This design was run with a modified .lib file in place of the original IHP SG13G2 PDK's. Gate delays, capacitances and power were changed (see the excerpt below), so these are not the results of the original IHP SG13G2. The PDK's .lef, .gds and wire RC files are unchanged.

===== src/rtl/mux4_rr_arbiter_if.sv =====
// Requester/mux-side bundle for the 4:1 mux arbiter: ena and req go in; grant, select, valid and hold count come out.
interface mux4_rr_arbiter_if #(
  parameter int CNT_W = 4
);
  logic             ena;
  logic [3:0]       req;
  logic [3:0]       gnt;
  logic [1:0]       sel;
  logic             valid;
  logic [CNT_W-1:0] hold_cnt;

  modport master (output ena, req, input gnt, sel, valid, hold_cnt);
  modport slave  (input ena, req, output gnt, sel, valid, hold_cnt);
endinterface


===== src/rtl/mux4_rr_arbiter.sv =====
// Round-robin sequencer for the 4:1 mux select: 1-edge request-to-grant, bounded hold, one dead cycle per handoff.
// Requests are level-held with no backpressure; `define MUX4_ARB_PRIO_EN makes req[0] high priority and preemptive.
module mux4_rr_arbiter #(
  parameter int MAX_HOLD = 8,
  parameter int CNT_W    = 4
) (
  input  logic              clk,
  input  logic              rst_n,
  mux4_rr_arbiter_if.slave  bus
);

  typedef enum logic [1:0] {IDLE, GRANT, GAP} state_t;

  localparam logic [CNT_W-1:0] HOLD_LIM = CNT_W'(MAX_HOLD - 1);

  state_t           state, state_nxt;
  logic [3:0]       gnt, gnt_nxt;
  logic [1:0]       sel, sel_nxt;
  logic [1:0]       last, last_nxt;
  logic             valid, valid_nxt;
  logic [CNT_W-1:0] hold_cnt, hold_nxt;
  logic [1:0]       pick;
  logic             pick_vld;
  logic             release_gnt;

  // Search starts just after the last granted index and wraps; k=4 lands back on last itself.
  always_comb begin
    logic [1:0] idx;
    idx      = '0;
    pick     = '0;
    pick_vld = 1'b0;
    for (int k = 1; k <= 4; k++) begin
      idx = last + 2'(k);
      if (!pick_vld && bus.req[idx]) begin
        pick     = idx;
        pick_vld = 1'b1;
      end
    end
`ifdef MUX4_ARB_PRIO_EN
    if (bus.req[0]) begin
      pick     = 2'd0;
      pick_vld = 1'b1;
    end
`endif
  end

  always_comb begin
    release_gnt = !bus.req[sel] || !bus.ena ||
                  ((hold_cnt == HOLD_LIM) && |(bus.req & ~gnt));
`ifdef MUX4_ARB_PRIO_EN
    if ((sel != 2'd0) && bus.req[0]) begin
      release_gnt = 1'b1;
    end
`endif
  end

  always_comb begin
    state_nxt = state;
    gnt_nxt   = gnt;
    sel_nxt   = sel;
    last_nxt  = last;
    valid_nxt = valid;
    hold_nxt  = hold_cnt;
    unique case (state)
      IDLE, GAP: begin
        // GAP arbitrates exactly like IDLE but always leaves after one cycle.
        if (bus.ena && pick_vld) begin
          state_nxt = GRANT;
          gnt_nxt   = 4'b0001 << pick;
          sel_nxt   = pick;
          valid_nxt = 1'b1;
          hold_nxt  = '0;
        end else begin
          state_nxt = IDLE;
        end
      end
      GRANT: begin
        if (release_gnt) begin
          state_nxt = GAP;
          gnt_nxt   = '0;
          valid_nxt = 1'b0;
          hold_nxt  = '0;
          last_nxt  = sel;
        end else if (hold_cnt != HOLD_LIM) begin
          hold_nxt  = hold_cnt + 1'b1;
        end
      end
      default: begin
        state_nxt = IDLE;
        gnt_nxt   = '0;
        valid_nxt = 1'b0;
        hold_nxt  = '0;
      end
    endcase
  end

  always_ff @(posedge clk or negedge rst_n) begin
    if (!rst_n) begin
      state    <= IDLE;
      gnt      <= '0;
      sel      <= '0;
      last     <= 2'd3;
      valid    <= 1'b0;
      hold_cnt <= '0;
    end else begin
      state    <= state_nxt;
      gnt      <= gnt_nxt;
      sel      <= sel_nxt;
      last     <= last_nxt;
      valid    <= valid_nxt;
      hold_cnt <= hold_nxt;
    end
  end

  assign bus.gnt      = gnt;
  assign bus.sel      = sel;
  assign bus.valid    = valid;
  assign bus.hold_cnt = hold_cnt;

endmodule


===== src/flat_wrapper.sv =====
// flat-port wrapper written by rule: the top's interface ports become plain ports
module mux4_rr_arbiter_flat 
#(
  parameter int MAX_HOLD = 8,
  parameter int CNT_W    = 4
)
  (clk, rst_n, bus_ena, bus_req, bus_gnt, bus_sel, bus_valid, bus_hold_cnt);
  mux4_rr_arbiter_if #(.CNT_W(CNT_W)) bus_i ();
  input  logic clk;
  input  logic rst_n;
  input wire logic [$bits(bus_i.ena)-1:0] bus_ena;
  input wire logic [$bits(bus_i.req)-1:0] bus_req;
  output wire logic [$bits(bus_i.gnt)-1:0] bus_gnt;
  output wire logic [$bits(bus_i.sel)-1:0] bus_sel;
  output wire logic [$bits(bus_i.valid)-1:0] bus_valid;
  output wire logic [$bits(bus_i.hold_cnt)-1:0] bus_hold_cnt;
  assign bus_i.ena = bus_ena;
  assign bus_i.req = bus_req;
  assign bus_gnt = bus_i.gnt;
  assign bus_sel = bus_i.sel;
  assign bus_valid = bus_i.valid;
  assign bus_hold_cnt = bus_i.hold_cnt;
  mux4_rr_arbiter #(.MAX_HOLD(MAX_HOLD), .CNT_W(CNT_W)) u_core (.clk(clk), .rst_n(rst_n), .bus(bus_i));
endmodule

===== config.mk =====
export PLATFORM = ihp-sg13g2
export DESIGN_NAME = mux4_rr_arbiter_flat
export DESIGN_NICKNAME = d
export VERILOG_FILES = /design/src/rtl/mux4_rr_arbiter_if.sv /design/src/rtl/mux4_rr_arbiter.sv /design/src/flat_wrapper.sv
export SDC_FILE = /design/constraint.sdc
export NUM_CORES = 1
export LEC_CHECK = 0
export BUFFER_PORTS_ARGS = -buffer_cell sg13g2_buf_2
export CORE_AREA = 18 18 81 84
export DETAILED_ROUTE_END_ITERATION = 8
export DIE_AREA = 0 0 99 102
export LIB_FILES = /design/modified/sg13g2_stdcell_typ_1p20V_25C.lib
export PLACE_DENSITY = 0.68
export SYNTH_ARGS = -nofsm -noshare
export SYNTH_HDL_FRONTEND = slang
export SYNTH_SLANG_ARGS = --single-unit

===== constraint.sdc =====
create_clock -name clk -period 1.3 [get_ports clk]
set_input_delay 0.39 -clock clk [delete_from_list [all_inputs] [get_ports clk]]
set_output_delay 0.39 -clock clk [all_outputs]
set_load 0.03 [all_outputs]

===== ihp-sg13g2_excerpts/config.mk =====
# From ihp-sg13g2/config.mk (excerpt)
# The design's config.mk overrides what is set with ?=.
export DONT_USE_CELLS += \
sg13g2_lgcp_1 \
sg13g2_sighold \
sg13g2_slgcp_1 \
sg13g2_dfrbp_2
export IO_PLACER_V ?= Metal2
export IO_PLACER_H ?= Metal3
export CORE_MARGIN ?= 17.5
export PLACE_DENSITY ?= 0.65
export MIN_ROUTING_LAYER    ?= Metal2
export MAX_ROUTING_LAYER    ?= Metal5

===== ihp-sg13g2_excerpts/tech.lef =====
# From ihp-sg13g2/lef/sg13g2_tech.lef (excerpt)
LAYER Metal1
  TYPE ROUTING ;
  DIRECTION HORIZONTAL ;
  PITCH 0.42 ;
  WIDTH 0.16 ;
END Metal1
LAYER Metal2
  TYPE ROUTING ;
  DIRECTION VERTICAL ;
  PITCH 0.48 ;
  WIDTH 0.20 ;
END Metal2
LAYER Metal3
  TYPE ROUTING ;
  DIRECTION HORIZONTAL ;
  PITCH 0.42 ;
  WIDTH 0.20 ;
END Metal3
LAYER Metal4
  TYPE ROUTING ;
  DIRECTION VERTICAL ;
  PITCH 0.48 ;
  WIDTH 0.20 ;
END Metal4
LAYER Metal5
  TYPE ROUTING ;
  DIRECTION HORIZONTAL ;
  PITCH 0.42 ;
  WIDTH 0.20 ;
END Metal5
# From ihp-sg13g2/lef/sg13g2_stdcell.lef (excerpt)
SITE CoreSite
  CLASS CORE ;
  SIZE 0.48 BY 3.78 ;
END CoreSite

===== ihp-sg13g2_excerpts/setRC.tcl =====
# From ihp-sg13g2/setRC.tcl (excerpt)
# kohm/um and pF/um, for estimates until the routed wires are extracted.
set_layer_rc -layer Metal2 -resistance 2.53519E-03 -capacitance 1.69121E-04
set_layer_rc -layer Metal3 -resistance 1.54329E-03 -capacitance 1.82832E-04
set_layer_rc -layer Metal4 -resistance 6.31424E-04 -capacitance 1.66454E-04
set_layer_rc -layer Metal5 -resistance 6.84051E-04 -capacitance 8.57431E-05
set_wire_rc -signal -resistance 2.07259E-03 -capacitance 1.73072E-04
set_wire_rc -clock -resistance 2.48603E-03 -capacitance 1.44812E-04

===== ihp-sg13g2_excerpts/modified/cells.lib =====
/* modified .lib (not the original values) */
/* Excerpt of the modified library that the flow read. Cells: for some kinds of gate, the type with
   the most instances after synthesis (run 1). It also covers part of the worst setup path after
   layout (run 1). Delay tables are given for some arcs of that path, cut to the rows and columns
   near its slews and loads. The other tables are samples, cut to their first index points. Other
   cells, attributes and tables are omitted. */
/* /design/modified/sg13g2_stdcell_typ_1p20V_25C.lib (modified) */
library (sg13g2_stdcell_typ_1p20V_25C) {
  delay_model : table_lookup;
  capacitive_load_unit (1,pf);
  leakage_power_unit : "1pW";
  time_unit : "1ns";
  voltage_unit : "1V";
  nom_voltage : 1.2;
  power_lut_template (POWER_7x7ds1) {
    variable_1 : input_transition_time;
    variable_2 : total_output_net_capacitance;
  }
  lu_table_template (TIMING_DELAY_7x7ds1) {
    variable_1 : input_net_transition;
    variable_2 : total_output_net_capacitance;
  }
  power_lut_template (passive_POWER_7x1ds1) {
    variable_1 : input_transition_time;
  }
  cell (sg13g2_a22oi_1) {
    area : 10.8486;
    cell_leakage_power : 101.371;
    pin (Y) {
      direction : "output";
      function : "!((A1*A2)+(B1*B2))";
      timing () {
        related_pin : "A1";
        timing_sense : negative_unate;
        timing_type : combinational;
        cell_rise (TIMING_DELAY_7x7ds1) {
          index_1 ("0.0186, 0.0966");
          index_2 ("0.001, 0.0234");
          values ( \
            "0.0383935, 0.13174", \
            "0.0582399, 0.155388" \
          );
        }
      }
    }
    pin (A1) {
      direction : "input";
      capacitance : 0.00332086;
    }
    pin (A2) {
      direction : "input";
      capacitance : 0.00331239;
    }
    pin (B1) {
      direction : "input";
      capacitance : 0.00325052;
    }
    pin (B2) {
      direction : "input";
      capacitance : 0.00322647;
    }
  }
  cell (sg13g2_and4_1) {
    area : 14.5152;
    cell_leakage_power : 94.1836;
    pin (X) {
      direction : "output";
      function : "(A*B*C*D)";
      timing () {
        related_pin : "A";
        timing_sense : positive_unate;
        timing_type : combinational;
        cell_rise (TIMING_DELAY_7x7ds1) {
          index_1 ("0.0186, 0.0966, 0.174");
          index_2 ("0.001, 0.0234");
          values ( \
            "0.134264, 0.232047", \
            "0.169755, 0.268347", \
            "0.198741, 0.298416" \
          );
        }
      }
    }
    pin (A) {
      direction : "input";
      capacitance : 0.00277263;
    }
    pin (B) {
      direction : "input";
      capacitance : 0.00292007;
    }
    pin (C) {
      direction : "input";
      capacitance : 0.00291469;
    }
    pin (D) {
      direction : "input";
      capacitance : 0.00292401;
    }
  }
  cell (sg13g2_buf_1) {
    area : 7.2576;
    pin (X) {
      direction : "output";
      function : "A";
      timing () {
        related_pin : "A";
        timing_sense : positive_unate;
        timing_type : combinational;
        cell_rise (TIMING_DELAY_7x7ds1) {
          index_1 ("0.0966, 0.174");
          index_2 ("0.001, 0.0234");
          values ( \
            "0.0622307, 0.111921", \
            "0.077841, 0.128084" \
          );
        }
      }
    }
    pin (A) {
      direction : "input";
      capacitance : 0.0027387;
    }
  }
  cell (sg13g2_dfrbpq_1) {
    area : 48.9888;
    cell_leakage_power : 331.835;
    pin (Q) {
      direction : "output";
      function : "IQ";
      timing () {
        related_pin : "CLK";
        timing_sense : non_unate;
        timing_type : rising_edge;
        cell_rise (TIMING_DELAY_7x7ds1) {
          index_1 ("0.0186, 0.0966");
          index_2 ("0.001, 0.0234, 0.039");
          values ( \
            "0.176633, 0.250358, 0.299305", \
            "0.219088, 0.293463, 0.342541" \
          );
        }
      }
    }
    pin (CLK) {
      direction : "input";
      capacitance : 0.00274198;
      internal_power () {
        rise_power (passive_POWER_7x1ds1) {
          index_1 ("0.0186, 0.0966");
          values ( \
            "0.013919, 0.0134322" \
          );
        }
      }
    }
    pin (D) {
      direction : "input";
      capacitance : 0.00140542;
    }
    pin (RESET_B) {
      direction : "input";
      capacitance : 0.00503579;
    }
    ff (IQ,IQN) {
      clear : "RESET_B'";
      clocked_on : "CLK";
      next_state : "D";
    }
  }
  cell (sg13g2_inv_1) {
    area : 5.4432;
    cell_leakage_power : 43.4722;
    pin (Y) {
      direction : "output";
      function : "!(A)";
      timing () {
        related_pin : "A";
        timing_sense : negative_unate;
        timing_type : combinational;
        cell_rise (TIMING_DELAY_7x7ds1) {
          index_1 ("0.0186, 0.0966, 0.174");
          index_2 ("0.001, 0.0234");
          values ( \
            "0.0146009, 0.0602768", \
            "0.0282817, 0.0904391", \
            "0.0351161, 0.114331" \
          );
        }
      }
    }
    pin (A) {
      direction : "input";
      capacitance : 0.00332624;
    }
  }
  cell (sg13g2_mux2_1) {
    area : 18.144;
    cell_leakage_power : 96.0722;
    pin (X) {
      direction : "output";
      function : "(!S*A0)+(S*A1)";
      timing () {
        related_pin : "A0";
        timing_sense : positive_unate;
        timing_type : combinational;
        cell_rise (TIMING_DELAY_7x7ds1) {
          index_1 ("0.0186, 0.0966");
          index_2 ("0.001, 0.0234");
          values ( \
            "0.0847611, 0.160528", \
            "0.122863, 0.198986" \
          );
        }
      }
    }
    pin (A0) {
      direction : "input";
      capacitance : 0.00347569;
    }
    pin (A1) {
      direction : "input";
      capacitance : 0.00360576;
    }
    pin (S) {
      direction : "input";
      capacitance : 0.00631289;
    }
  }
  cell (sg13g2_nand2b_1) {
    area : 9.072;
    cell_leakage_power : 81.0293;
    pin (Y) {
      direction : "output";
      function : "!(!A_N*B)";
      timing () {
        related_pin : "A_N";
        timing_sense : positive_unate;
        timing_type : combinational;
        cell_rise (TIMING_DELAY_7x7ds1) {
          index_1 ("0.174, 0.3294, 0.6408");
          index_2 ("0.001, 0.0234, 0.039");
          values ( \
            "0.10754, 0.174854, 0.21893", \
            "0.137474, 0.207051, 0.251038", \
            "0.177921, 0.253758, 0.297498" \
          );
        }
      }
      internal_power () {
        related_pin : "B";
        rise_power (POWER_7x7ds1) {
          index_1 ("0.0186, 0.0966, 0.174");
          index_2 ("0.001, 0.0234");
          values ( \
            "0.0021593, 0.00232113", \
            "0.0020064, 0.00218172", \
            "0.00214421, 0.00211795" \
          );
        }
      }
    }
    pin (A_N) {
      direction : "input";
      capacitance : 0.00213007;
    }
    pin (B) {
      direction : "input";
      capacitance : 0.0028741;
    }
  }
  cell (sg13g2_nor2b_1) {
    area : 9.072;
    cell_leakage_power : 72.9445;
    pin (Y) {
      direction : "output";
      function : "!(A+!B_N)";
      timing () {
        related_pin : "B_N";
        timing_sense : positive_unate;
        timing_type : combinational;
        cell_rise (TIMING_DELAY_7x7ds1) {
          index_1 ("0.0186, 0.0966, 0.174");
          index_2 ("0.001, 0.0234, 0.039");
          values ( \
            "0.0776418, 0.219455, 0.316434", \
            "0.113863, 0.255944, 0.35322", \
            "0.137148, 0.279424, 0.376665" \
          );
        }
      }
    }
    pin (A) {
      direction : "input";
      capacitance : 0.003362;
    }
    pin (B_N) {
      direction : "input";
      capacitance : 0.00260582;
    }
  }
  cell (sg13g2_o21ai_1) {
    area : 9.072;
    cell_leakage_power : 44.324;
    pin (Y) {
      direction : "output";
      function : "!((A1+A2)*B1)";
      timing () {
        related_pin : "A2";
        timing_sense : negative_unate;
        timing_type : combinational;
        cell_fall (TIMING_DELAY_7x7ds1) {
          index_1 ("0.0186, 0.0966");
          index_2 ("0.001, 0.0234");
          values ( \
            "0.0318511, 0.108275", \
            "0.0506781, 0.13668" \
          );
        }
      }
      internal_power () {
        related_pin : "B1";
        rise_power (POWER_7x7ds1) {
          index_1 ("0.0186, 0.0966, 0.174");
          index_2 ("0.001, 0.0234");
          values ( \
            "0.00208863, 0.002722", \
            "0.00189948, 0.00243091", \
            "0.00208235, 0.00225251" \
          );
        }
      }
    }
    pin (A1) {
      direction : "input";
      capacitance : 0.00438302;
    }
    pin (A2) {
      direction : "input";
      capacitance : 0.00434278;
    }
    pin (B1) {
      direction : "input";
      capacitance : 0.00417252;
    }
  }
  cell (sg13g2_or2_1) {
    area : 9.072;
    cell_leakage_power : 45.958;
    pin (X) {
      direction : "output";
      function : "(A+B)";
      timing () {
        related_pin : "A";
        timing_sense : positive_unate;
        timing_type : combinational;
        cell_rise (TIMING_DELAY_7x7ds1) {
          index_1 ("0.0186, 0.0966");
          index_2 ("0.001, 0.0234, 0.039");
          values ( \
            "0.0636944, 0.138245, 0.187325", \
            "0.105689, 0.180832, 0.229971" \
          );
        }
      }
    }
    pin (A) {
      direction : "input";
      capacitance : 0.00254281;
    }
    pin (B) {
      direction : "input";
      capacitance : 0.00236603;
    }
  }
}

Results with the modified .lib:
* Word-level counts from Yosys, hierarchy flattened
Index checks and enable logic that the tools add are counted.
** Storage, ports and cells
- Bits in registers :: 15
** Operators by class
- Add/subtract/negate cells :: 4
- $lt $le $gt $ge :: 5
- Eq/ne operators :: 7
- Shift operators :: 1
- Muxes and demuxes :: 31
- Bitwise logic cells :: 2
- Reductions and logical operators :: 19
** Operators with widths (count)
- $mux 4 :: 5
- $pmux 4 s2 :: 2
- $lt 2x3->1 const B :: 5
- $mux 1 :: 12
- $bmux 1 s2 :: 5
- $mux 2 :: 5
- $reduce_and 2->1 :: 4
- $logic_and 1x1->1 :: 5
- $logic_not 1->1 :: 5
- $add 2x2->2 const B :: 2
- $add 4x1->4 const B :: 1
- $and 4x4->4 :: 1
- $eq 4x3->1 const B :: 1
- $ne 2x1->1 const B :: 2
- $ne 4x3->1 const B :: 1
- $not 4->4 :: 1
- $pmux 2 s2 :: 1
- $reduce_or 4->1 :: 1
- $shl 1x2->4 const A :: 1
- $ne 3x1->1 const B :: 1
- $add 2x1->2 const B :: 1
- $eq 2x1->1 const B :: 1
- $eq 2x2->1 const B :: 1
- $logic_not 2->1 :: 1
- 3 further kinds :: 4

* Depth between registers and ports, before layout
Gate-level depths: netlist (run 1).
- Depth in word-level cells :: 16
- Depth in mapped cells :: 5

* Worst setup path after synthesis (run 1)
No wires, ideal clock.
- Path type :: register to register
- From :: register u_core.sel[0] (netlist: u_core.bus.sel[0])
- To :: register u_core.hold_cnt[3] (netlist: u_core.bus.hold_cnt[3])
- Setup time :: 0.137 ns
- Arrival :: 1.111 ns
- Data required time :: 1.163 ns
- Slack :: 0.052 ns
- Stages on the path, launching flop included :: 6
- Cell sequence :: dfrbpq_1 > mux2_2 > nand3_1 > a221oi_1 > nand2b_2 > and3_1
** On the way
- Longest elaborated chain between the ends :: 7
** RTL lines
- start: declaration :: RTL line mux4_rr_arbiter.sv:18 : logic [1:0] sel, sel_nxt;
- start signal: assignment :: RTL line mux4_rr_arbiter.sv:108 : sel <= sel_nxt;
- $bmux 1 s2 * :: RTL line mux4_rr_arbiter.sv:48 : release_gnt = !bus.req[sel] || !bus.ena ||
- $mux 1 (implied by the code) * :: RTL line mux4_rr_arbiter.sv:48
- $logic_not 1->1 * :: RTL line mux4_rr_arbiter.sv:48
- $logic_or 1x1->1 * (2 in a row) :: RTL line mux4_rr_arbiter.sv:48
- $mux 4 or $ne 3x1->1 (tied branches)
- $pmux 4 s2 or $reduce_and 2->1 (tied branches)
- end signal: assignment :: RTL line mux4_rr_arbiter.sv:111 : hold_cnt <= hold_nxt;
- end: declaration :: RTL line mux4_rr_arbiter.sv:21 : logic [CNT_W-1:0] hold_cnt, hold_nxt;
Every way passes the cells marked *; elsewhere a longest branch is shown, timed or not. The select of a mux whose other input is x is not followed.
A chain may end at the register's enable or synchronous reset.

* Worst setup path after layout (run 1)
- From :: input bus_req[2]
- To :: register u_core.gnt[0] (netlist: u_core.bus.gnt[0])
** On the way
- Longest elaborated chain between the ends :: 15
** RTL lines
- start: declaration :: RTL line flat_wrapper.sv:12 : input wire logic [$bits(bus_i.req)-1:0] bus_req;
- $bmux 1 s2 :: RTL line mux4_rr_arbiter.sv:34 : if (!pick_vld && bus.req[idx]) begin
- $mux 1 (implied by the code) :: RTL line mux4_rr_arbiter.sv:34
- $mux 1 :: RTL line mux4_rr_arbiter.sv:34
- $logic_not 1->1 :: RTL line mux4_rr_arbiter.sv:34
- $logic_and 1x1->1 :: RTL line mux4_rr_arbiter.sv:34
- $mux 1 :: RTL line mux4_rr_arbiter.sv:34
- $logic_not 1->1 :: RTL line mux4_rr_arbiter.sv:34
- $logic_and 1x1->1 :: RTL line mux4_rr_arbiter.sv:34
- $mux 1 :: RTL line mux4_rr_arbiter.sv:34
- $logic_not 1->1 :: RTL line mux4_rr_arbiter.sv:34
- $logic_and 1x1->1 :: RTL line mux4_rr_arbiter.sv:34
- $mux 2 or $mux 1 (tied branches) :: RTL line mux4_rr_arbiter.sv:34
- $shl 1x2->4 or $logic_and 1x1->1 (tied branches) :: RTL line mux4_rr_arbiter.sv:69, mux4_rr_arbiter.sv:67
- $mux 4 or $ne 2x1->1 (tied branches)
- $pmux 4 s2 or $reduce_and 2->1 (tied branches)
- end signal: assignment :: RTL line mux4_rr_arbiter.sv:107 : gnt <= gnt_nxt;
- end: declaration :: RTL line mux4_rr_arbiter.sv:17 : logic [3:0] gnt, gnt_nxt;
Several ways; a longest one is shown, not always the timed one. The select of a mux whose other input is x is not followed.

* Use of the excerpt's cells after synthesis (run 1)
** Instances and area
- dfrbpq_1 :: count 15, total area 734.8 µm²
- o21ai_1 :: count 11, total area 99.8 µm²
- nand2b_1 :: count 10, total area 90.7 µm²
- inv_1 :: count 8, total area 43.5 µm²
- mux2_1 :: count 4, total area 72.6 µm²
- a22oi_1 :: count 4, total area 43.4 µm²
- nor2b_1 :: count 4, total area 36.3 µm²
- or2_1 :: count 2, total area 18.1 µm²
- and4_1 :: count 1, total area 14.5 µm²
- types not in the excerpt (15) :: count 27, total area 295.7 µm²
- total :: count 86, total area 1449.6 µm²

* Worst setup path after layout (run 1), arc by arc
With extracted wires. A load is pins plus wire; the timer also models wire resistance, so a delay can differ from the table's value at that load.
** Launch
- Path type :: input to register
- Input arrival :: 0.3900 ns
** Arc by arc
- buf_2 :: arc A -> X, edge in and out fall -> fall, input wire delay 0.0000 ns, slew at the input 0.0001 ns, fanout 6, output load 0.0277 pF, arc delay 0.0658 ns, output arrival 0.4558 ns
- nor4_1 :: arc A -> Y, edge in and out fall -> rise, input wire delay 0.0004 ns, slew at the input 0.0403 ns, fanout 2, output load 0.0082 pF, arc delay 0.2248 ns, output arrival 0.6810 ns
- nand2b_1 :: arc A_N -> Y, edge in and out rise -> rise, input wire delay 0.0001 ns, slew at the input 0.2137 ns, fanout 2, output load 0.0106 pF, arc delay 0.1443 ns, output arrival 0.8254 ns
- nor2b_1 :: arc B_N -> Y, edge in and out rise -> rise, input wire delay 0.0001 ns, slew at the input 0.0589 ns, fanout 2, output load 0.0093 pF, arc delay 0.1491 ns, output arrival 0.9746 ns
- buf_1 :: arc A -> X, edge in and out rise -> rise, input wire delay 0.0001 ns, slew at the input 0.1084 ns, fanout 2, output load 0.0129 pF, arc delay 0.0910 ns, output arrival 1.0657 ns
- o21ai_1 :: arc A2 -> Y, edge in and out rise -> fall, input wire delay 0.0002 ns, slew at the input 0.0469 ns, fanout 1, output load 0.0047 pF, arc delay 0.0520 ns, output arrival 1.1179 ns
- o21ai_1 :: arc B1 -> Y, edge in and out fall -> rise, input wire delay 0.0000 ns, slew at the input 0.0426 ns, fanout 1, output load 0.0038 pF, arc delay 0.0358 ns, output arrival 1.1537 ns
** At the end point
- Arrival :: 1.1537 ns
- Data required time :: 1.2849 ns
- Slack :: 0.1312 ns

Results with the modified .lib:
==> flow_metrics.py, run 1 <==
metrics = {
    "global_route": {
        "antenna_found_initial": 0,
        "track_usage_pct": 4.422,
        "grt_pass1_wl_mm": 4.766,
        "grt_pass1_vias": 793,
        "grt_max_degree": 9,
        "grt.overflow.total": 0,
    },
    "setup_path": {
        "crit_path_start": "bus_req[2]",
        "arrival_ns": 1.15,
        "end_kind": "register",
        "start_kind": "input pin",
        "required_ns": 1.28,
        "worstPathMaxFanout": 6,
        "reg2reg_depth": 6,
        "r2r-start": "u_core.bus.hold_cnt[0]",
        "critical_path_class": "input pin to register",
    },
    "synthesis": {
        "syn_area_per_cell_sq_um": 16.86,
        "ys_seq_area_share_pct": 50.69,
        "yosysMostFrequentCell": "dfrbpq_1",
        "yosysWarnings": 1,
        "mappedNetlistNets": 93,
        "synth_ff_type": "dfrbpq_1",
        "synthCells": 86,
        "synth_top_area_share_pct": 50.69,
        "synth.distinct_cells": 24,
        "synth_area_sq_mm": 0.001450,
        "synth.area.top_cells": "dfrbpq_1 51%, o21ai_1 6.9%, nand2b_1 6.3%, mux2_1 5.0%, inv_1 3.0%",
        "synth_common_cells": "15 x dfrbpq_1, 11 x o21ai_1, 10 x nand2b_1",
        "ys_ff_latch": 15,
        "synth_area_leader_cell": "dfrbpq_1",
    },
    "power": {
        "peakVddDrop_uv": 6379,
        "leakagePower_uw": 0.06321,
        "p_per_area_mw_per_mm2": 1127,
        "finalPower_uw": 1933,
    },
    "route": {
        "vias": 742,
        "drt-vias-per-instance": 6.342,
        "wire_per_inst_um": 24.25,
        "firstDrtPassIters": 4,
        "wl_mm": 2.837,
        "drt_iter0_markers": 84,
        "drtAntennaViolNets": 0,
        "route.detailed.drc": 0,
    },
    "cells_and_area": {
        "syn_to_final_growth_pct": 18.27,
        "antennaDiodeCount": 0,
        "drive_gt1_share_pct": 22.22,
        "nets": 125,
        "multi_input_area_sq_um": 671.3,
        "regArea_sq_um": 734.8,
        "fillers": 252,
    },
    "timing": {
        "tightest_slew_ns": 0.2881,
        "report.final.slew_viol_count": 0,
        "timing.hold.ws_ns": 0.3201,
        "min_period_ns": 1.169,
        "grt_setup_unrepaired": "no",
        "fmax_mhz": 855.6,
        "setup_viol": 0,
        "skew_ns": 0.01026,
        "period_share_pct": 89.91,
        "slew-limit-headroom_pct": 88.51,
        "hold_violations": 0,
        "drv_fanout": 0,
    },
    "die": {
        "rows": 17,
        "die_width_um": 99,
        "core_area_sq_mm": 0.004010,
        "start_util_pct": 36.15,
        "taps": 0,
        "io_pins": 18,
        "die_h_um": 102,
        "fp.dieArea_sq_mm": 0.01010,
    },
    "clock_network": {
        "post_cts_resize_count": 0,
        "cts_made_buffers": 5,
        "cts_root_buf": "buf_2",
        "cts_max_level": 2,
        "path_clk_slew_ns": 0.03,
        "postCtsHoldBufs": 0,
        "clock_path_buffers": 2,
        "cts_tree": "done",
        "post-cts-setup-buffers": 0,
        "cts_sinks": 15,
        "clock_latency_ns": 0.14,
    },
    "place": {
        "portBuffers": 17,
        "dp.final_hpwl_mm": 2.199,
        "gp_congestion": 0.4849,
    },
    "run_status": {
        "status": "complete, no violations",
    },
    "job": {
        "maxCapViolations": 0,
    },
    "worst_hold_path": {
        "hp-start": "u_core.bus.valid",
        "hold_depth": 1,
        "hp-class": "register to register",
    },
}
## power by group
part	internal, uW	switching (uW)	total, uW
combinational	319	266	585
clock	134	103	237
sequential	1030	83.9	1110
total	1480	453	1930
## state kept, by name, summed over array words and instances, names as in the netlist
name / count
u_core.bus.hold_cnt: 4
u_core.bus.gnt: 4
u_core.state: 2
u_core.bus.valid: 1
u_core.bus.sel: 2
u_core.last: 2
## layout make-up
cell class                      instances  area share (%)
Multi-Input combinational cell         63           39.15
Timing Repair Buffer                   25           12.38
Inverter                                8           2.540
Clock buffer                            6           3.069
Sequential cell                        15           42.86
## metal layers
metal	GRT usage (%)	wire length, um
Metal2	10.77	1459
Metal3	7.246	1196
Metal4	0	146
Metal5	0	34
## cell usage in the layout, fill, tap and decap left out
master,n
buf_2,22
dfrbpq_1,15
o21ai_1,11
nand2b_1,10
buf_1,9
inv_1,8
nand2_1,4
mux2_1,4
a22oi_1,4
nor2b_1,4
nor2_1,3
a21o_1,3
nor3_1,2
nand4_1,2
nand3_1,2
a221oi_1,2
nand2b_2,2
or2_1,2
mux2_2,1
nor4_1,1
nand3b_1,1
and4_1,1
or2_2,1
and3_1,1
a21oi_1,1
or4_1,1
## worst max-delay path, cell delays in order
cell and delay [ns]:
buf_2 0.07, nor4_1 0.22, nand2b_1 0.14, nor2b_1 0.15, buf_1 0.09, o21ai_1 0.05
o21ai_1 0.04
## cells by family (layout without fill, tap and decap cells)
group | Yosys count | in the layout | synth area share (%)
multiplexers | 5 | 5 | 6.384
AND/OR/NAND/NOR | 37 | 37 | 24.78
AO/OA/AOI/OAI | 21 | 21 | 15.14
flip-flops | 15 | 15 | 50.69
buffers and inverters | 8 | 39 | 3.004
## metrics by stage
stage	cells	setup WS [ns]	TNS, ns	cell area (sq um)	utilization [%]
2_1_floorplan	86	0.05192	0	1450	-
3_3_place_gp	111	-0.0003140	-0.0003140	1662	41.45
3_5_place_dp	111	0.02694	0	1662	41.45
4_1_cts	117	0.1448	0	1715	42.76
5_1_grt	117	0.04852	0	1715	42.76
6_report	117	0.1312	0	1715	42.76
## final timing paths
check / endpoint / slack, ns
min in group asynchronous: u_core.bus.gnt[2] / 0.47
hold reg to reg: u_core.bus.valid / 0.32
hold / removal: u_core.bus.valid / 0.32
max in group asynchronous: u_core.bus.gnt[1] / 0.58
setup / recovery: u_core.bus.gnt[0] / 0.13
setup reg to reg: u_core.last[1] / 0.15
Note: power is estimated with default switching activity, not from simulation.
==> inputs of run 2 (changes only) <==
--- a/config.mk
+++ b/config.mk
@@ -5,12 +5,12 @@
 export SDC_FILE = /design/constraint.sdc
 export NUM_CORES = 1
 export LEC_CHECK = 0
-export BUFFER_PORTS_ARGS = -buffer_cell sg13g2_buf_2
 export CORE_AREA = 18 18 81 84
 export DETAILED_ROUTE_END_ITERATION = 8
 export DIE_AREA = 0 0 99 102
+export DONT_BUFFER_PORTS = 1
 export LIB_FILES = /design/modified/sg13g2_stdcell_typ_1p20V_25C.lib
-export PLACE_DENSITY = 0.68
+export PLACE_DENSITY = 0.63
 export SYNTH_ARGS = -nofsm -noshare
 export SYNTH_HDL_FRONTEND = slang
 export SYNTH_SLANG_ARGS = --single-unit
Results with the modified .lib:
==> flow_metrics.py, run 2 (synthesized netlist as in run 1, its figures left out) <==
metrics = {
    "timing": {
        "drv_fanout": 0,
        "setup_tns_ns": 0,
        "report.final.slew_viol_count": 0,
        "skew_ns": 0.002530,
        "period_share_pct": 88.31,
        "min_period_ns": 1.148,
        "slew-limit-headroom_pct": 91.35,
        "tightest_slew_ns": 0.2169,
        "fmax_mhz": 871.1,
        "hold_violations": 0,
        "setup_viol": 0,
        "grt_setup_unrepaired": "no",
    },
    "clock_network": {
        "postCtsHoldBufs": 0,
        "cts_tree": "done",
        "clock_latency_ns": 0.14,
        "cts_made_buffers": 5,
        "cts_root_buf": "buf_2",
        "post_cts_resize_count": 0,
        "path_clk_slew_ns": 0.03,
        "cts_sinks": 15,
        "post-cts-setup-buffers": 0,
        "cts_max_level": 2,
        "clock_path_buffers": 2,
    },
    "global_route": {
        "grt_pass1_vias": 731,
        "grt_max_degree": 16,
        "track_usage_pct": 4.297,
        "grt_pass1_wl_mm": 4.557,
        "antenna_found_initial": 0,
        "grt.overflow.total": 0,
    },
    "die": {
        "start_util_pct": 36.15,
        "rows": 17,
        "die_width_um": 99,
        "die_h_um": 102,
        "core_area_sq_mm": 0.004010,
        "taps": 0,
        "fp.dieArea_sq_mm": 0.01010,
        "io_pins": 18,
    },
    "cells_and_area": {
        "syn_to_final_growth_pct": 10.64,
        "finalNonFillerCells": 106,
        "nets": 114,
        "design_area_sq_mm": 0.001604,
        "layout_common_cells": "15 x buf_1, 15 x dfrbpq_1, 11 x o21ai_1",
        "reg_top3": "u_core.bus.gnt: 4 flops, u_core.bus.hold_cnt: 4 flops",
        "drive_gt1_share_pct": 8.491,
        "antennaDiodeCount": 0,
        "final_core_utilization_pct": 40.00,
    },
    "route": {
        "wire_per_inst_um": 25.81,
        "drtAntennaViolNets": 0,
        "firstDrtPassIters": 4,
        "vias": 676,
        "wl_mm": 2.736,
        "drt_iter0_markers": 55,
        "route.detailed.drc": 0,
        "drt-vias-per-instance": 6.377,
    },
    "setup_path": {
        "required_ns": 1.30,
        "arrival_ns": 1.15,
        "end_kind": "register",
        "start_kind": "register",
        "worstPathMaxFanout": 4,
        "critical_path_class": "register to register",
    },
    "power": {
        "internal_power_uw": 1427,
        "p_per_area_mw_per_mm2": 1157,
        "peakVddDrop_uv": 5512,
        "swShare_pct": 23.07,
        "combPwrFrac_pct": 27.5,
        "leakagePower_uw": 0.06545,
        "p_seq_share_pct": 59.7,
        "switching_power_uw": 428.1,
        "p_clk_share_pct": 12.7,
    },
    "place": {
        "portBuffers": 0,
        "dp.final_hpwl_mm": 2.222,
        "gp_congestion": 0.4819,
        "dpl_cell_area_sq_mm": 0.001551,
        "dp.cells": 100,
    },
    "worst_hold_path": {
        "hp-class": "register to register",
    },
    "job": {
        "maxCapViolations": 0,
    },
    "run_status": {
        "status": "complete, no violations",
    },
}
## run 2: changes by cell type in the layout (fill, tap and decap cells not counted), sizes merged
| cell | before | now |
|---|---|---|
| buf | 31 | 20 |
## run 2: per-stage QoR
step                      hold WS, ns  total power, uW  setup WS (ns)
after global placement         0.3060             1627         0.1017
after floorplan                0.3613             1498        0.05192
after detailed placement       0.3121             1634         0.1078
after CTS                      0.3242             1868         0.1585
after global routing           0.3417             1944        0.03667
final                          0.3228             1855         0.1520
## run 2: path summary, 6_finish.rpt
kind | startpoint | end | slack (ns) | depth (start not counted)
max reg2reg | u_core.bus.sel[0] | u_core.last[0] | 0.15 | 5
min reg2reg | u_core.bus.hold_cnt[2] | u_core.bus.hold_cnt[2] | 0.32 | 2
max in group asynchronous | rst_n | u_core.last[0] | 0.91 | 0
min | u_core.bus.hold_cnt[2] | u_core.bus.hold_cnt[2] | 0.32 | 2
min in group asynchronous | rst_n | u_core.bus.valid | 0.36 | 0
max | u_core.bus.sel[0] | u_core.last[0] | 0.15 | 5
## run 2: layout make-up
cell class,count,area [sq um]
sequential,15,734.8
fill,253,2406
clock buffer,6,52.62
multi-input combinational,63,671.3
inverter,8,43.55
timing repair buffer,14,101.6
## run 2: worst max-delay path: stages (launching register included)
cell	delay (ns)
dfrbpq_1	0.27
mux2_2	0.23
nand3_1	0.06
a22oi_1	0.06
nor2_1	0.18
mux2_1	0.22
## run 2: layer usage
layer   track usage [%]  vias to the layer above  share of wire [%]  wire length, um
Metal1                -                      354                  -                -
Metal2            10.77                      299                 56             1519
Metal3            6.763                       23                 39             1071
Metal4          0.04701                        0                5.3              144
Metal5                0                        -                  0                0
## run 2: power groups by stage
stage | Clock, uW | Sequential [uW] | Combinational (uW)
floorplan | 0 | 1180 | 318
global placement | 0 | 1110 | 512
detailed placement | 0 | 1120 | 516
CTS | 240 | 1110 | 518
global route | 264 | 1120 | 559
finish | 236 | 1110 | 511
==> inputs of run 3 (changes only) <==
--- a/config.mk
+++ b/config.mk
@@ -11,6 +11,7 @@
 export DONT_BUFFER_PORTS = 1
 export LIB_FILES = /design/modified/sg13g2_stdcell_typ_1p20V_25C.lib
 export PLACE_DENSITY = 0.63
+export SETUP_SLACK_MARGIN = 0.2
 export SYNTH_ARGS = -nofsm -noshare
 export SYNTH_HDL_FRONTEND = slang
 export SYNTH_SLANG_ARGS = --single-unit
Results with the modified .lib:
==> flow_metrics.py, run 3 (synthesized netlist as in run 1, its figures left out) <==
metrics = {
    "power": {
        "p_per_area_mw_per_mm2": 1157,
        "leakagePower_uw": 0.06418,
        "peakVddDrop_uv": 6756,
    },
    "setup_path": {
        "reg2reg_depth": 7,
        "critical_path_class": "input pin to register",
        "end_kind": "register",
        "path_cells": "nor4_2 -> nand2b_1 -> nor2b_2 -> nand2_1 -> a221oi_1",
        "r2r_end": "u_core.bus.gnt[3]",
        "required_ns": 1.29,
        "cpPeakStageDelay_ns": 0.17,
        "critPathSlowestCell": "nor4_2",
        "critPathBufInv": 0,
        "cp_top_family": "simple AND/OR/NAND/NOR gates",
        "r2r-start": "u_core.bus.hold_cnt[0]",
        "ff2ff_setup_slack_ns": 0.28,
        "arrival_ns": 1.01,
        "start_kind": "input pin",
        "worstPathMaxFanout": 6,
    },
    "timing": {
        "timing.hold.ws_ns": 0.3305,
        "skew_ns": 0.005963,
        "hold_violations": 0,
        "min_period_ns": 1.017,
        "slew-limit-headroom_pct": 91.37,
        "period_share_pct": 78.26,
        "report.final.slew_viol_count": 0,
        "drv_fanout": 0,
        "tightest_slew_ns": 0.2164,
        "fmax_mhz": 982.9,
        "grt_setup_unrepaired": "no",
        "setup_viol": 0,
        "setup_tns_ns": 0,
    },
    "place": {
        "dp.final_hpwl_mm": 2.214,
        "portBuffers": 0,
        "gp_congestion": 0.4907,
    },
    "cells_and_area": {
        "antennaDiodeCount": 0,
        "multi_input_area_sq_um": 700.4,
        "regArea_sq_um": 738.5,
        "nets": 114,
        "layout_common_cells": "16 x buf_1, 13 x dfrbpq_1, 11 x o21ai_1",
        "reg_top3": "u_core.bus.gnt: 4 flops, u_core.bus.hold_cnt: 4 flops",
        "drive_gt1_share_pct": 15.74,
        "fillers": 259,
        "mostFrequentLayoutCell": "buf_1",
        "syn_to_final_growth_pct": 14.39,
    },
    "die": {
        "io_pins": 18,
        "start_util_pct": 36.15,
        "core_area_sq_mm": 0.004010,
        "fp.dieArea_sq_mm": 0.01010,
        "taps": 0,
        "rows": 17,
        "die_width_um": 99,
        "die_h_um": 102,
    },
    "clock_network": {
        "cts_max_level": 2,
        "postCtsHoldBufs": 0,
        "cts_sinks": 15,
        "path_clk_slew_ns": 0.04,
        "clock_latency_ns": 0.14,
        "clock_path_buffers": 2,
        "cts_tree": "done",
        "cts_made_buffers": 5,
        "cts_root_buf": "buf_2",
    },
    "worst_hold_path": {
        "hp-class": "register to register",
        "hold_depth": 2,
        "hp-start": "u_core.bus.hold_cnt[2]",
        "hold_path_end": "u_core.bus.hold_cnt[2]",
    },
    "global_route": {
        "grt_pass1_wl_mm": 4.435,
        "track_usage_pct": 4.214,
        "grt_pass1_vias": 711,
        "grt_max_degree": 16,
        "antenna_found_initial": 0,
        "grt.overflow.total": 0,
    },
    "route": {
        "drt-vias-per-instance": 6.231,
        "wl_mm": 2.751,
        "route.detailed.drc": 0,
        "drt_iter0_markers": 67,
        "vias": 673,
        "firstDrtPassIters": 4,
        "wire_per_inst_um": 25.47,
        "drtAntennaViolNets": 0,
    },
    "run_status": {
        "status": "complete, no violations",
    },
    "job": {
        "maxCapViolations": 0,
    },
}
-- run 3: how the worst max path moves through the flow --
stage	from	endpoint	slack (ns)	cells after the start
after floorplan	bus_req[0]	u_core.bus.hold_cnt[3]	0.06	5
after global placement	bus_req[1]	u_core.bus.hold_cnt[3]	0.13	5
after detailed placement	bus_req[1]	u_core.last[1]	0.12	5
after CTS	u_core.bus.hold_cnt[0]	u_core.last[1]	0.21	5
after global routing	u_core.bus.sel[0]	u_core.bus.hold_cnt[3]	0.20	5
final	bus_req[2]	u_core.bus.hold_cnt[1]	0.28	5
-- run 3: area by class of cell --
| cell class | count | area share (%) |
|---|---|---|
| multi-input cells | 63 | 42.23 |
| repair buffers | 14 | 6.565 |
| flip-flops and latches | 15 | 44.53 |
| inverters | 8 | 2.626 |
| clock buffers | 8 | 4.048 |
-- run 3: timing repair --
item	CTS	global route
resized for setup	1	3
setup endpoints to repair	2	6
cloned	0	0
pin swaps	0	2
setup buffers	0	1
-- run 3: stage by stage --
stage / setup WS [ns] / instances / utilization [%] / area [sq um] / power, uW
floorplan: 0.06016 / 86 / - / 1466 / 1504
global placement: 0.1346 / 99 / 38.91 / 1560 / 1635
detailed placement: 0.1201 / 99 / 38.91 / 1560 / 1642
CTS: 0.2069 / 107 / 40.77 / 1635 / 1909
global route: 0.2048 / 108 / 41.36 / 1658 / 2009
finish: 0.2826 / 108 / 41.36 / 1658 / 1919
-- run 3: layer usage --
| metal | part of all wire, % | vias to the layer above | wire (um) | track usage, % |
|---|---|---|---|---|
| Metal3 | 49 | 10 | 1353 | 7.358 |
| Metal5 | 0 | - | 0 | 0 |
| Metal2 | 48 | 305 | 1331 | 9.685 |
| Metal1 | - | 358 | - | - |
| Metal4 | 2.4 | 0 | 66 | 0 |
-- run 3: where the power goes --
group          internal, uW  total (uW)  switching [uW]
clock                   162         272             111
combinational           282         528             246
sequential             1030        1120            85.1
total                  1480        1920             442
-- run 3: worst min-delay path: stages (launching register included) --
cell and delay, ns:
dfrbpq_1 0.20, inv_1 0.05, a22oi_1 0.04
